==> config.mk <==
export PLATFORM = asap7
export DESIGN_NAME = elevator_ctrl_fsm_flat
export DESIGN_NICKNAME = d
export VERILOG_FILES = /design/src/rtl/elevator_ctrl_fsm_if.sv /design/src/rtl/elevator_ctrl_fsm.sv /design/src/flat_wrapper.sv
export SDC_FILE = /design/constraint.sdc
export NUM_CORES = 1
export LEC_CHECK = 0
export ABC_AREA = 1
export BUFFER_PORTS_ARGS = -buffer_cell BUFx2_ASAP7_75t_R
export CAP_MARGIN = 20
export CORE_UTILIZATION = 35
export CORNER = TC
export CTS_CLUSTER_DIAMETER = 40
export DETAILED_ROUTE_END_ITERATION = 8
export GPL_ROUTABILITY_DRIVEN = 0
export GPL_TIMING_DRIVEN = 0
export HOLD_SLACK_MARGIN = 15.0
export MAX_ROUTING_LAYER = M5
export PLACE_DENSITY = 0.57
export SYNTH_ARGS = -nofsm -noshare
export SYNTH_HDL_FRONTEND = slang
export SYNTH_SLANG_ARGS = --single-unit
==> constraint.sdc <==
# times in ps, capacitances in fF
create_clock -name clk -period 330 [get_ports clk]
set_clock_uncertainty 15 [all_clocks]
set_input_delay 16.5 -clock clk [delete_from_list [all_inputs] [get_ports clk]]
set_output_delay 16.5 -clock clk [all_outputs]
set_load 1 [all_outputs]
==> src/rtl/elevator_ctrl_fsm_if.sv <==
`default_nettype none
// ============================================================================
// Module      : elevator_ctrl_fsm_if
// Description : Request-summary / car-status bundle for the elevator
//               car-motion controller.
//               ctrl_button_up/down/in [2:0] : [0] at current floor,
//                                              [1] above, [2] below
//               position [1:0]               : current floor (00 = 1st)
//               open                         : door open
//               dir_up                       : 1 = up, 0 = down
//               moving                       : car between floors
//               master = request side (drives buttons, watches the car)
//               slave  = controller side
// Revision    : 1.0 - initial release
// ============================================================================
interface elevator_ctrl_fsm_if;
    logic [2:0] ctrl_button_up;
    logic [2:0] ctrl_button_down;
    logic [2:0] ctrl_button_in;
    logic [1:0] position;
    logic       open;
    logic       dir_up;
    logic       moving;

    modport master (
        output ctrl_button_up, ctrl_button_down, ctrl_button_in,
        input  position, open, dir_up, moving
    );

    modport slave (
        input  ctrl_button_up, ctrl_button_down, ctrl_button_in,
        output position, open, dir_up, moving
    );
endinterface
`default_nettype wire

==> src/rtl/elevator_ctrl_fsm.sv <==
`default_nettype none
// ============================================================================
// Module      : elevator_ctrl_fsm
// Description : SCAN car-motion controller for a 4-floor elevator. Consumes
//               position-relative request summaries and drives the car
//               position, direction, moving flag and door-open signal.
//               clk   : system clock, rising edge
//               reset : synchronous, active-high
//               bus   : elevator_ctrl_fsm_if.slave (requests in, status out)
//               All outputs are registered.
// Revision    : 1.0 - initial release
// ============================================================================
module elevator_ctrl_fsm #(
    parameter int MOVE_CYCLES = 4,   // cycles to travel one floor (1..255)
    parameter int OPEN_CYCLES = 3    // cycles the door stays open (1..255)
) (
    input  wire                      clk,
    input  wire                      reset,
    elevator_ctrl_fsm_if.slave       bus
);

    localparam logic [1:0] c_st_idle   = 2'd0;
    localparam logic [1:0] c_st_move   = 2'd1;
    localparam logic [1:0] c_st_arrive = 2'd2;
    localparam logic [1:0] c_st_open   = 2'd3;

    localparam logic [1:0] c_top_floor = 2'd3;
    localparam logic [1:0] c_bot_floor = 2'd0;

    // Timers count down to zero, so the load value is one less than the
    // number of cycles the state must last.
    localparam logic [7:0] c_move_load = 8'(MOVE_CYCLES - 1);
    localparam logic [7:0] c_open_load = 8'(OPEN_CYCLES - 1);

    logic [1:0] r_state;
    logic [7:0] r_timer;
    logic [1:0] r_position;
    logic       r_open;
    logic       r_dir_up;
    logic       r_moving;

    logic w_here;
    logic w_above;
    logic w_below;
    logic w_ahead;
    logic w_behind;
    logic w_stop;

    assign w_here = bus.ctrl_button_up[0] | bus.ctrl_button_down[0] | bus.ctrl_button_in[0];

    // Requests pointing through a wall are inconsistent; masking them here
    // keeps every decision below from ever heading toward the wall.
    assign w_above = (bus.ctrl_button_up[1] | bus.ctrl_button_down[1] | bus.ctrl_button_in[1])
                     & (r_position != c_top_floor);
    assign w_below = (bus.ctrl_button_up[2] | bus.ctrl_button_down[2] | bus.ctrl_button_in[2])
                     & (r_position != c_bot_floor);

    assign w_ahead  = r_dir_up ? w_above : w_below;
    assign w_behind = r_dir_up ? w_below : w_above;

    // Stop for car calls, hall calls matching the travel direction, and any
    // hall call here when nothing lies further ahead (end of the sweep).
    assign w_stop = bus.ctrl_button_in[0]
                  | (r_dir_up ? bus.ctrl_button_up[0] : bus.ctrl_button_down[0])
                  | (w_here & ~w_ahead);

    always_ff @(posedge clk) begin
        if (reset) begin
            r_state    <= c_st_idle;
            r_timer    <= 8'd0;
            r_position <= 2'd0;
            r_open     <= 1'b0;
            r_dir_up   <= 1'b1;
            r_moving   <= 1'b0;
        end else begin
            case (r_state)
                c_st_idle: begin
                    if (w_here) begin
                        r_state <= c_st_open;
                        r_open  <= 1'b1;
                        r_timer <= c_open_load;
                    end else if (w_above & (r_dir_up | ~w_below)) begin
                        r_state  <= c_st_move;
                        r_moving <= 1'b1;
                        r_dir_up <= 1'b1;
                        r_timer  <= c_move_load;
                    end else if (w_below) begin
                        r_state  <= c_st_move;
                        r_moving <= 1'b1;
                        r_dir_up <= 1'b0;
                        r_timer  <= c_move_load;
                    end
                end

                c_st_move: begin
                    if (r_timer == 8'd0) begin
                        r_state  <= c_st_arrive;
                        r_moving <= 1'b0;
                        // Wall guard: a move is never started toward a wall,
                        // but the position update refuses to wrap regardless.
                        if (r_dir_up && (r_position != c_top_floor)) begin
                            r_position <= r_position + 2'd1;
                        end else if (!r_dir_up && (r_position != c_bot_floor)) begin
                            r_position <= r_position - 2'd1;
                        end
                    end else begin
                        r_timer <= r_timer - 8'd1;
                    end
                end

                c_st_arrive: begin
                    if (w_stop) begin
                        r_state <= c_st_open;
                        r_open  <= 1'b1;
                        r_timer <= c_open_load;
                    end else if (w_ahead) begin
                        r_state  <= c_st_move;
                        r_moving <= 1'b1;
                        r_timer  <= c_move_load;
                    end else if (w_behind) begin
                        r_state  <= c_st_move;
                        r_moving <= 1'b1;
                        r_dir_up <= ~r_dir_up;
                        r_timer  <= c_move_load;
                    end else begin
                        r_state <= c_st_idle;
                    end
                end

                c_st_open: begin
                    // Fixed dwell: new presses do not extend the door time.
                    if (r_timer == 8'd0) begin
                        r_state <= c_st_idle;
                        r_open  <= 1'b0;
                    end else begin
                        r_timer <= r_timer - 8'd1;
                    end
                end

                default: begin
                    r_state  <= c_st_idle;
                    r_open   <= 1'b0;
                    r_moving <= 1'b0;
                    r_timer  <= 8'd0;
                end
            endcase
        end
    end

    assign bus.position = r_position;
    assign bus.open     = r_open;
    assign bus.dir_up   = r_dir_up;
    assign bus.moving   = r_moving;

endmodule
`default_nettype wire

==> src/flat_wrapper.sv <==
// flat-port wrapper written by rule: the top's interface ports become plain ports
module elevator_ctrl_fsm_flat 
#(
    parameter int MOVE_CYCLES = 4,                                         
    parameter int OPEN_CYCLES = 3                                          
)
  (clk, reset, bus_ctrl_button_up, bus_ctrl_button_down, bus_ctrl_button_in, bus_position, bus_open, bus_dir_up, bus_moving);
  elevator_ctrl_fsm_if bus_i ();
  input  wire clk;
  input  wire reset;
  input wire logic [$bits(bus_i.ctrl_button_up)-1:0] bus_ctrl_button_up;
  input wire logic [$bits(bus_i.ctrl_button_down)-1:0] bus_ctrl_button_down;
  input wire logic [$bits(bus_i.ctrl_button_in)-1:0] bus_ctrl_button_in;
  output wire logic [$bits(bus_i.position)-1:0] bus_position;
  output wire logic [$bits(bus_i.open)-1:0] bus_open;
  output wire logic [$bits(bus_i.dir_up)-1:0] bus_dir_up;
  output wire logic [$bits(bus_i.moving)-1:0] bus_moving;
  assign bus_i.ctrl_button_up = bus_ctrl_button_up;
  assign bus_i.ctrl_button_down = bus_ctrl_button_down;
  assign bus_i.ctrl_button_in = bus_ctrl_button_in;
  assign bus_position = bus_i.position;
  assign bus_open = bus_i.open;
  assign bus_dir_up = bus_i.dir_up;
  assign bus_moving = bus_i.moving;
  elevator_ctrl_fsm #(.MOVE_CYCLES(MOVE_CYCLES), .OPEN_CYCLES(OPEN_CYCLES)) u_core (.clk(clk), .reset(reset), .bus(bus_i));
endmodule
==> flow_summary.json, run 1 <==
{
  "startpoint_type": "register",
  "dr.pass1.iters": 2,
  "synth_top_flop_cell": "DFFHQNx1",
  "busiest_layer": "M2",
  "power_density_nw_per_um2": 20630,
  "layout_min_cycle_time_ps": 300.0,
  "grt_util_m4_pct": 1.102,
  "routedWlPerCell_um": 1.315,
  "grt_pass1_wl_um": 478,
  "grt_use_m2_pct": 10.00,
  "portBuffers": 14,
  "synth_compound_area_share_pct": 28.68,
  "die_area_um2": 79.42,
  "path_clk_slew_ps": 28,
  "die_w_um": 8.912,
  "seqCellArea_um2": 4.374,
  "syn_area_um2": 16.72,
  "slew_headroom_pct": 73.42,
  "n_fill_cell": 255,
  "synth_cell_types": 22,
  "synthSimpleGateAreaFrac_pct": 34.09,
  "grt_usage_pct": 6.134,
  "grt_max_degree": 11,
  "drt-initial-drc-count": 6,
  "layout_worst_path_cycle_share_pct": 90.90,
  "peakVddDrop_v": 0.002675,
  "syn_area_per_cell_um2": 0.1169,
  "cp-end-kind": "register",
  "yosys_warnings": 1,
  "insertion_delay_ps": 43,
  "maxCapViolations": 0,
  "start_util_pct": 36.13,
  "ant_nets": 0,
  "cts_buffers": 3,
  "final.setup.tns_ps": 0,
  "cts_buffer_depth": 2,
  "cp_cell_sequence": "NAND2x2 > NOR2x2 > NAND3x2 > NOR3x1 > NOR2x1 > OAI21x1 > AOI21x1",
  "synth_nets": 154,
  "path_max_fanout": 7,
  "postSynth.asyncResetShare_pct": 0,
  "num_antenna_cells": 0,
  "layout-drive-gt1-share_pct": 25.77,
  "max_stage_delay_ps": 72,
  "dp.cells": 207,
  "p_leak_nw": 14.70,
  "placementRows": 25,
  "synth_adder_area_share_pct": 0,
  "num_vias": 1176,
  "ys_seq_area_share_pct": 26.16,
  "multi_input_area_um2": 10.98,
  "syn_inst": 143,
  "ctsRootBufferMaster": "BUFx2",
  "drt_wl_total_um": 280,
  "setup_viol_count_final": 0,
  "cts_resized": 0,
  "dpl.hpwl_um": 230.6,
  "hp-class": "primary input to register",
  "cts_sinks": 15,
  "cts_tree": "built",
  "core-area_um2": 46.29,
  "timing.fmax_ghz": 3.334,
  "worst_pin_slew_ps": 85.06,
  "via_per_inst": 5.521,
  "slew_violations": 0,
  "dieHeight_um": 8.912,
  "finalNonFillerCells": 213,
  "grt.m3_usage_pct": 9.537,
  "layout.nets": 175,
  "drc": 0,
  "status": "completed",
  "cts_setup_buffers": 0,
  "critPathKind": "register to register",
  "htree_levels": 1,
  "syn2layout_area_growth_pct": 17.44,
  "cts_hold_buf": 2,
  "rsz0062_at_grt": "no",
  "synth_comb_area_leader": "simple AND/OR/NAND/NOR gates",
  "crit_arrival_ps": 318,
  "num_io_pins": 16,
  "yosys_register_bits": 15,
  "required_ps": 348,
  "cpMaxStageDelayCell": "DFFHQNx1",
  "hold_viol": 0,
  "grt_pass1_vias": 1185,
  "grt_overflow": 0,
  "final_cell_mix": "INVx1, BUFx2, AOI21x1, NOR2x1",
  "synth_xor_xnor_area_share_pct": 2.877
}
==> final timing paths <==
kind / cells after the start / startpoint / slack (ps) / endpoint
setup / recovery: 7 / u_core.r_timer[1] / 30 / u_core.r_timer[3]
hold / removal: 4 / reset / 20 / u_core.bus.position[0]
setup reg to reg: 7 / u_core.r_timer[1] / 30 / u_core.r_timer[3]
hold reg to reg: 1 / u_core.bus.moving / 38 / u_core.bus.moving
==> critical path, delay by kind of cell, from the launching register on <==
family | cells | cell delay (ps)
AND/OR/NAND/NOR | 5 | 160
flip-flops | 1 | 72
AO/OA/AOI/OAI | 2 | 39
==> metrics by stage <==
step / util (%) / area [um2] / total power [mW] / setup WS, ps / hold slack (ps)
3_5_place_dp: 41.48 / 19.20 / 0.3796 / 28.27 / 38.97
5_1_grt: 42.43 / 19.64 / 0.4223 / 17.34 / 19.96
3_3_place_gp: 41.48 / 19.20 / 0.3734 / 32.68 / 37.93
4_1_cts: 42.43 / 19.64 / 0.4084 / 28.93 / 19.51
6_report: 42.43 / 19.64 / 0.4051 / 30.02 / 19.67
2_1_floorplan: - / 16.72 / 0.3492 / 49.72 / 36.38
==> kinds of logic after synthesis <==
| logic type | count (synthesis) |
|---|---|
| flops | 15 |
| xor+xnor | 3 |
| simple gates | 54 |
| buf+inv | 28 |
| compound gates | 43 |
==> flip-flops by register name (all words and copies together), names as in the netlist <==
register,cells
u_core.bus.moving,1
u_core.bus.position,2
u_core.bus.open,1
u_core.r_state,2
u_core.bus.dir_up,1
u_core.r_timer,8
==> Yosys cell counts (all sizes together), types with 4 or more instances <==
library cell	number	area share, %
OAI21	14	9.8
DFFHQN	15	26
BUF	4	1.8
NAND2	17	9.6
AO21	6	3.1
NAND3	5	5.6
AOI21	20	14
NOR2	18	10
AND2	4	2.1
INV	24	6.4
==> area by class of cell <==
cell class | instances | share of cell area [%]
Tap cell | 50 | 7.424
Buffer | 4 | 1.559
Sequential cell | 15 | 22.27
Timing Repair Buffer | 16 | 5.939
Clock buffer | 4 | 1.485
Multi-Input combinational cell | 100 | 55.90
Inverter | 24 | 5.419
==> power breakdown <==
group | switching, mW | internal (mW) | leakage [nW]
logic | 0.163 | 0.0967 | 11.1
registers | 0.0237 | 0.0922 | 3.36
clock network | 0.0174 | 0.0123 | 0.273
total | 0.204 | 0.201 | 14.7
==> layer usage <==
metal  up-vias  wire [um]  share of wire, %
M7           -          0                 0
M2         632        118                42
M5           0         16               5.7
M1         497          -                 -
M4          19          8               2.9
M3          28        138                49
M6           0          0                 0
Power figures use the tool's default switching activity.
==> inputs of run 2 (changes only) <==
Settings changed: GPL_ROUTABILITY_DRIVEN 0 to unset.
Clock period 330 ps to 305 ps, I/O delays scaled along.
==> flow_summary.json, run 2 (synthesized netlist as in run 1, its figures left out) <==
{
  "cp_cell_sequence": "NAND2x1 > NOR2x2 > NAND3x2 > NOR2x2 > NAND2x2 > OAI21x1 > OAI21x1 > AOI21x1",
  "rsz0062_at_grt": "no",
  "endpoint": "u_core.r_timer[7]",
  "drt-initial-drc-count": 5,
  "cts_sinks": 15,
  "final.setup.tns_ps": 0,
  "die_w_um": 8.912,
  "worst_pin_slew_ps": 78.46,
  "dpl.hpwl_um": 230.6,
  "path_clk_slew_ps": 28,
  "grt_usage_pct": 6.134,
  "cts_tree": "built",
  "gp_congestion": 0.5040,
  "portBuffers": 14,
  "cts_buffer_depth": 2,
  "switching_share_pct": 50.19,
  "regToRegSetupSlack_ps": 18,
  "layout-drive-gt1-share_pct": 27.27,
  "maxCapViolations": 0,
  "dieHeight_um": 8.912,
  "grt_max_degree": 11,
  "power_density_nw_per_um2": 22460,
  "cpMaxStageDelayCell": "DFFHQNx1",
  "setup_slack_ps": 17.78,
  "max_stage_delay_ps": 67,
  "layout_min_cycle_time_ps": 287.2,
  "cts_buffers": 3,
  "core-area_um2": 46.29,
  "fin_util_pct": 42.93,
  "num_io_pins": 16,
  "num_antenna_cells": 0,
  "timing.fmax_ghz": 3.482,
  "layout.nets": 177,
  "switching_power_mw": 0.2240,
  "ant_nets": 0,
  "clockPowerShare_pct": 7.2,
  "grt_util_m4_pct": 1.102,
  "required_ps": 332,
  "critPathKind": "register to register",
  "routedWlPerCell_um": 1.312,
  "insertion_delay_ps": 43,
  "intPower_mw": 0.2223,
  "startpoint_type": "register",
  "dpl_cell_area_um2": 19.20,
  "setup_viol_count_final": 0,
  "r2r-end": "u_core.r_timer[7]",
  "r2r_cells": 8,
  "slew_headroom_pct": 75.48,
  "seqPwrFrac_pct": 27.7,
  "cp-end-kind": "register",
  "status": "completed",
  "ctsRootBufferMaster": "BUFx2",
  "top_register": "u_core.r_timer",
  "path_max_fanout": 8,
  "dp_slack_ps": 3.265,
  "grt_overflow": 0,
  "crit_arrival_ps": 314,
  "drc": 0,
  "syn2layout_area_growth_pct": 18.83,
  "grt_use_m2_pct": 10.00,
  "hold_viol": 0,
  "htree_levels": 1,
  "die_area_um2": 79.42,
  "startpoint": "u_core.r_timer[3]",
  "peakVddDrop_v": 0.002995,
  "layout_worst_path_cycle_share_pct": 94.17,
  "final_cell_mix": "INVx1, BUFx2, AOI21x1",
  "drt_wl_total_um": 282,
  "comb_power_share_pct": 65.1,
  "largest_register_ffs": 8,
  "start_util_pct": 36.13,
  "slew_violations": 0,
  "stdcell_area_um2": 19.87,
  "hp-class": "primary input to register",
  "grt_pass1_wl_um": 478,
  "num_vias": 1188,
  "grt_pass1_vias": 1185,
  "p_leak_nw": 15.01,
  "dr.pass1.iters": 2,
  "timing.rr.start": "u_core.r_timer[3]",
  "grt.m3_usage_pct": 9.537,
  "placementRows": 25,
  "via_per_inst": 5.526,
  "busiest_layer": "M2"
}
## run 2: worst min-delay path by stage
stage | start | end | slack (ps) | cells after the start
detailed placement | u_core.bus.moving | u_core.bus.moving | 39 | 1
global placement | u_core.bus.moving | u_core.bus.moving | 38 | 1
floorplan | reset | u_core.r_timer[1] | 35 | 4
global route | reset | u_core.bus.position[0] | 19 | 4
CTS | reset | u_core.bus.open | 18 | 4
finish | reset | u_core.bus.position[0] | 19 | 4
## run 2: final cells by class
type                    instances  area (um2)
well taps                      50       1.458
clock buffers                   4      0.2916
inverters                      24       1.064
plain buffers                   4      0.3062
repair buffers                 18       1.341
fillers                       256       26.42
multi-input cells             100       11.04
flip-flops and latches         15       4.374
## run 2: worst max-delay path, delay by kind of cell (launching register included)
family | cells | cell delay [ps]
AND/OR/NAND/NOR | 5 | 125
AO/OA/AOI/OAI | 3 | 76
flip-flops | 1 | 67
## run 2: repair_timing
action | CTS | global route
hold buffers | 2 | 0
setup buffers | 0 | 2
endpoints found under the hold margin | 5 | 0
setup endpoints to repair | 0 | 7
gates resized for setup | 0 | 1
## run 2: through the flow
step	instances	total power [mW]	hold WS (ps)
after floorplan	143	0.3778	35.15
after global placement	207	0.4040	37.93
after detailed placement	207	0.4107	38.97
after CTS	213	0.4419	18.26
after global routing	215	0.4648	18.71
final	215	0.4463	18.61
## run 2: power groups by stage
| stage | clock (mW) | sequential, mW | combinational (mW) |
|---|---|---|---|
| after floorplan | 0 | 0.126 | 0.251 |
| after global placement | 0 | 0.128 | 0.276 |
| after detailed placement | 0 | 0.129 | 0.282 |
| after CTS | 0.0334 | 0.125 | 0.283 |
| after global routing | 0.0354 | 0.125 | 0.304 |
| final | 0.0323 | 0.124 | 0.290 |
## run 2: metal layers
layer	share of wire, %	wire length (um)	up-vias
M2	42	119	640
M3	49	138	28
M7	0	0	-
M1	-	-	501
M4	2.8	8	19
M6	0	0	0
M5	5.7	16	0
==> inputs of run 3 (changes only) <==
Settings changed: CELL_PAD_IN_SITES_DETAIL_PLACEMENT set to 0, CELL_PAD_IN_SITES_GLOBAL_PLACEMENT set to 1, PLACE_DENSITY 0.57 to 0.69.
==> flow_summary.json, run 3 (synthesized netlist as in run 1, its figures left out) <==
{
  "critPathBufInv": 2,
  "hp-start": "reset",
  "wl_m4_um": 14,
  "multi_input_area_um2": 11.04,
  "dieHeight_um": 8.912,
  "num_vias": 1188,
  "die_w_um": 8.912,
  "gp_congestion": 0.5635,
  "switching_share_pct": 48.86,
  "final_cell_mix": "INVx1, BUFx2, AOI21x1",
  "top_register": "u_core.r_timer",
  "drt-m2-wl_um": 114,
  "dr.pass1.iters": 2,
  "critPathKind": "register to register",
  "clockPowerShare_pct": 7.1,
  "power_density_nw_per_um2": 23260,
  "hp-class": "primary input to register",
  "layout.nets": 179,
  "via_per_inst": 5.475,
  "timing.rr.start": "u_core.bus.position[1]",
  "timing.fmax_ghz": 3.497,
  "start_util_pct": 36.13,
  "ant_nets": 0,
  "worst_pin_slew_ps": 79.35,
  "num_io_pins": 16,
  "slew_violations": 0,
  "htree_levels": 1,
  "hold_viol": 0,
  "maxCapViolations": 0,
  "required_ps": 330,
  "drt_wl_total_um": 285,
  "cp_cell_sequence": "NOR2x1 > AOI21x1 > INVx1 > NAND2x1 > NOR2x1 > INVx1 > OAI21x1 > OAI21x1 > AOI21x1",
  "status": "completed",
  "insertion_delay_ps": 44,
  "largest_register_ffs": 8,
  "die_area_um2": 79.42,
  "cp-end-kind": "register",
  "cts_tree": "built",
  "layout-drive-gt1-share_pct": 28.14,
  "num_antenna_cells": 0,
  "grt_pass1_vias": 1142,
  "final.setup.tns_ps": 0,
  "rsz0062_at_grt": "no",
  "placementRows": 25,
  "portBuffers": 14,
  "n_fill_cell": 247,
  "wl_m3_um": 143,
  "cpMaxStageDelayCell": "DFFHQNx1",
  "startpoint_type": "register",
  "grt_max_degree": 11,
  "startpoint": "u_core.bus.position[1]",
  "cts_buffer_depth": 2,
  "slew_headroom_pct": 75.20,
  "switching_power_mw": 0.2285,
  "max_stage_delay_ps": 70,
  "peakVddDrop_v": 0.003285,
  "intPower_mw": 0.2391,
  "syn2layout_area_growth_pct": 20.23,
  "crit_family": "compound AO/OA/AOI/OAI gates",
  "path_max_fanout": 6,
  "seqCellArea_um2": 4.374,
  "grt_pass1_wl_um": 495,
  "core-area_um2": 46.29,
  "cts_sinks": 15,
  "setup_viol_count_final": 0,
  "layout_worst_path_cycle_share_pct": 93.76,
  "grt_usage_pct": 6.550,
  "crit_arrival_ps": 311,
  "grt_overflow": 0,
  "path_clk_slew_ps": 29,
  "drt-initial-drc-count": 19,
  "cts_buffers": 3,
  "ctsRootBufferMaster": "BUFx2",
  "stdcell_area_um2": 20.11,
  "drc": 0,
  "dpl.hpwl_um": 228.3,
  "layout_min_cycle_time_ps": 286.0,
  "seqPwrFrac_pct": 26.6,
  "routedWlPerCell_um": 1.313,
  "comb_power_share_pct": 66.4,
  "p_leak_nw": 15.34,
  "dpl_cell_area_um2": 19.20
}
==> run 3: area by class of cell <==
cell class / count / area share [%]
Clock buffer: 4 / 1.450
Inverter: 24 / 5.294
Sequential cell: 15 / 21.75
Multi-Input combinational cell: 100 / 54.90
Buffer: 4 / 1.523
Timing Repair Buffer: 20 / 7.832
Tap cell: 50 / 7.252
==> run 3: stage by stage <==
step / hold slack (ps) / util (%) / std cells / total power [mW] / worst slack (ps)
6_report: 19.18 / 43.43 / 217 / 0.4676 / 19.03
3_3_place_gp: 37.65 / 41.48 / 207 / 0.4061 / 5.207
5_1_grt: 18.52 / 43.43 / 217 / 0.4897 / 3.600
2_1_floorplan: 35.15 / - / 143 / 0.3778 / 24.72
3_5_place_dp: 38.18 / 41.48 / 207 / 0.4104 / 2.192
4_1_cts: 18.60 / 42.43 / 213 / 0.4422 / 1.993
==> run 3: routing by layer <==
layer	track usage [%]	part of all wire, %
M7	-	0
M6	-	0
M5	2.143	4.2
M4	1.626	4.9
M3	10.47	50
M2	10.19	40
==> run 3: final timing paths <==
| check | end | slack (ps) | cells past startpoint |
|---|---|---|---|
| setup / recovery | u_core.r_timer[2] | 19 | 9 |
| hold / removal | u_core.r_timer[5] | 19 | 4 |
| setup reg to reg | u_core.r_timer[2] | 19 | 9 |
| hold reg to reg | u_core.bus.moving | 37 | 1 |
==> run 3: power by group through the flow <==
stage | clock (mW) | combinational, mW | sequential (mW)
after CTS | 0.0338 | 0.283 | 0.125
after detailed placement | 0 | 0.282 | 0.128
after floorplan | 0 | 0.251 | 0.126
final | 0.0330 | 0.310 | 0.124
after global placement | 0 | 0.278 | 0.128
after global routing | 0.0362 | 0.327 | 0.126
==> run 3: worst min-delay path, cell delays in order <==
cell and delay, ps:
BUFx2 13, BUFx2 18, BUFx2 34, AOI21x1 14
==> run 3: what timing repair did <==
item | CTS | global route
endpoints found under the hold margin | 7 | 0
setup buffers | 0 | 4
hold buffers | 2 | 0
resized for setup | 0 | 1
setup endpoints to repair | 0 | 7
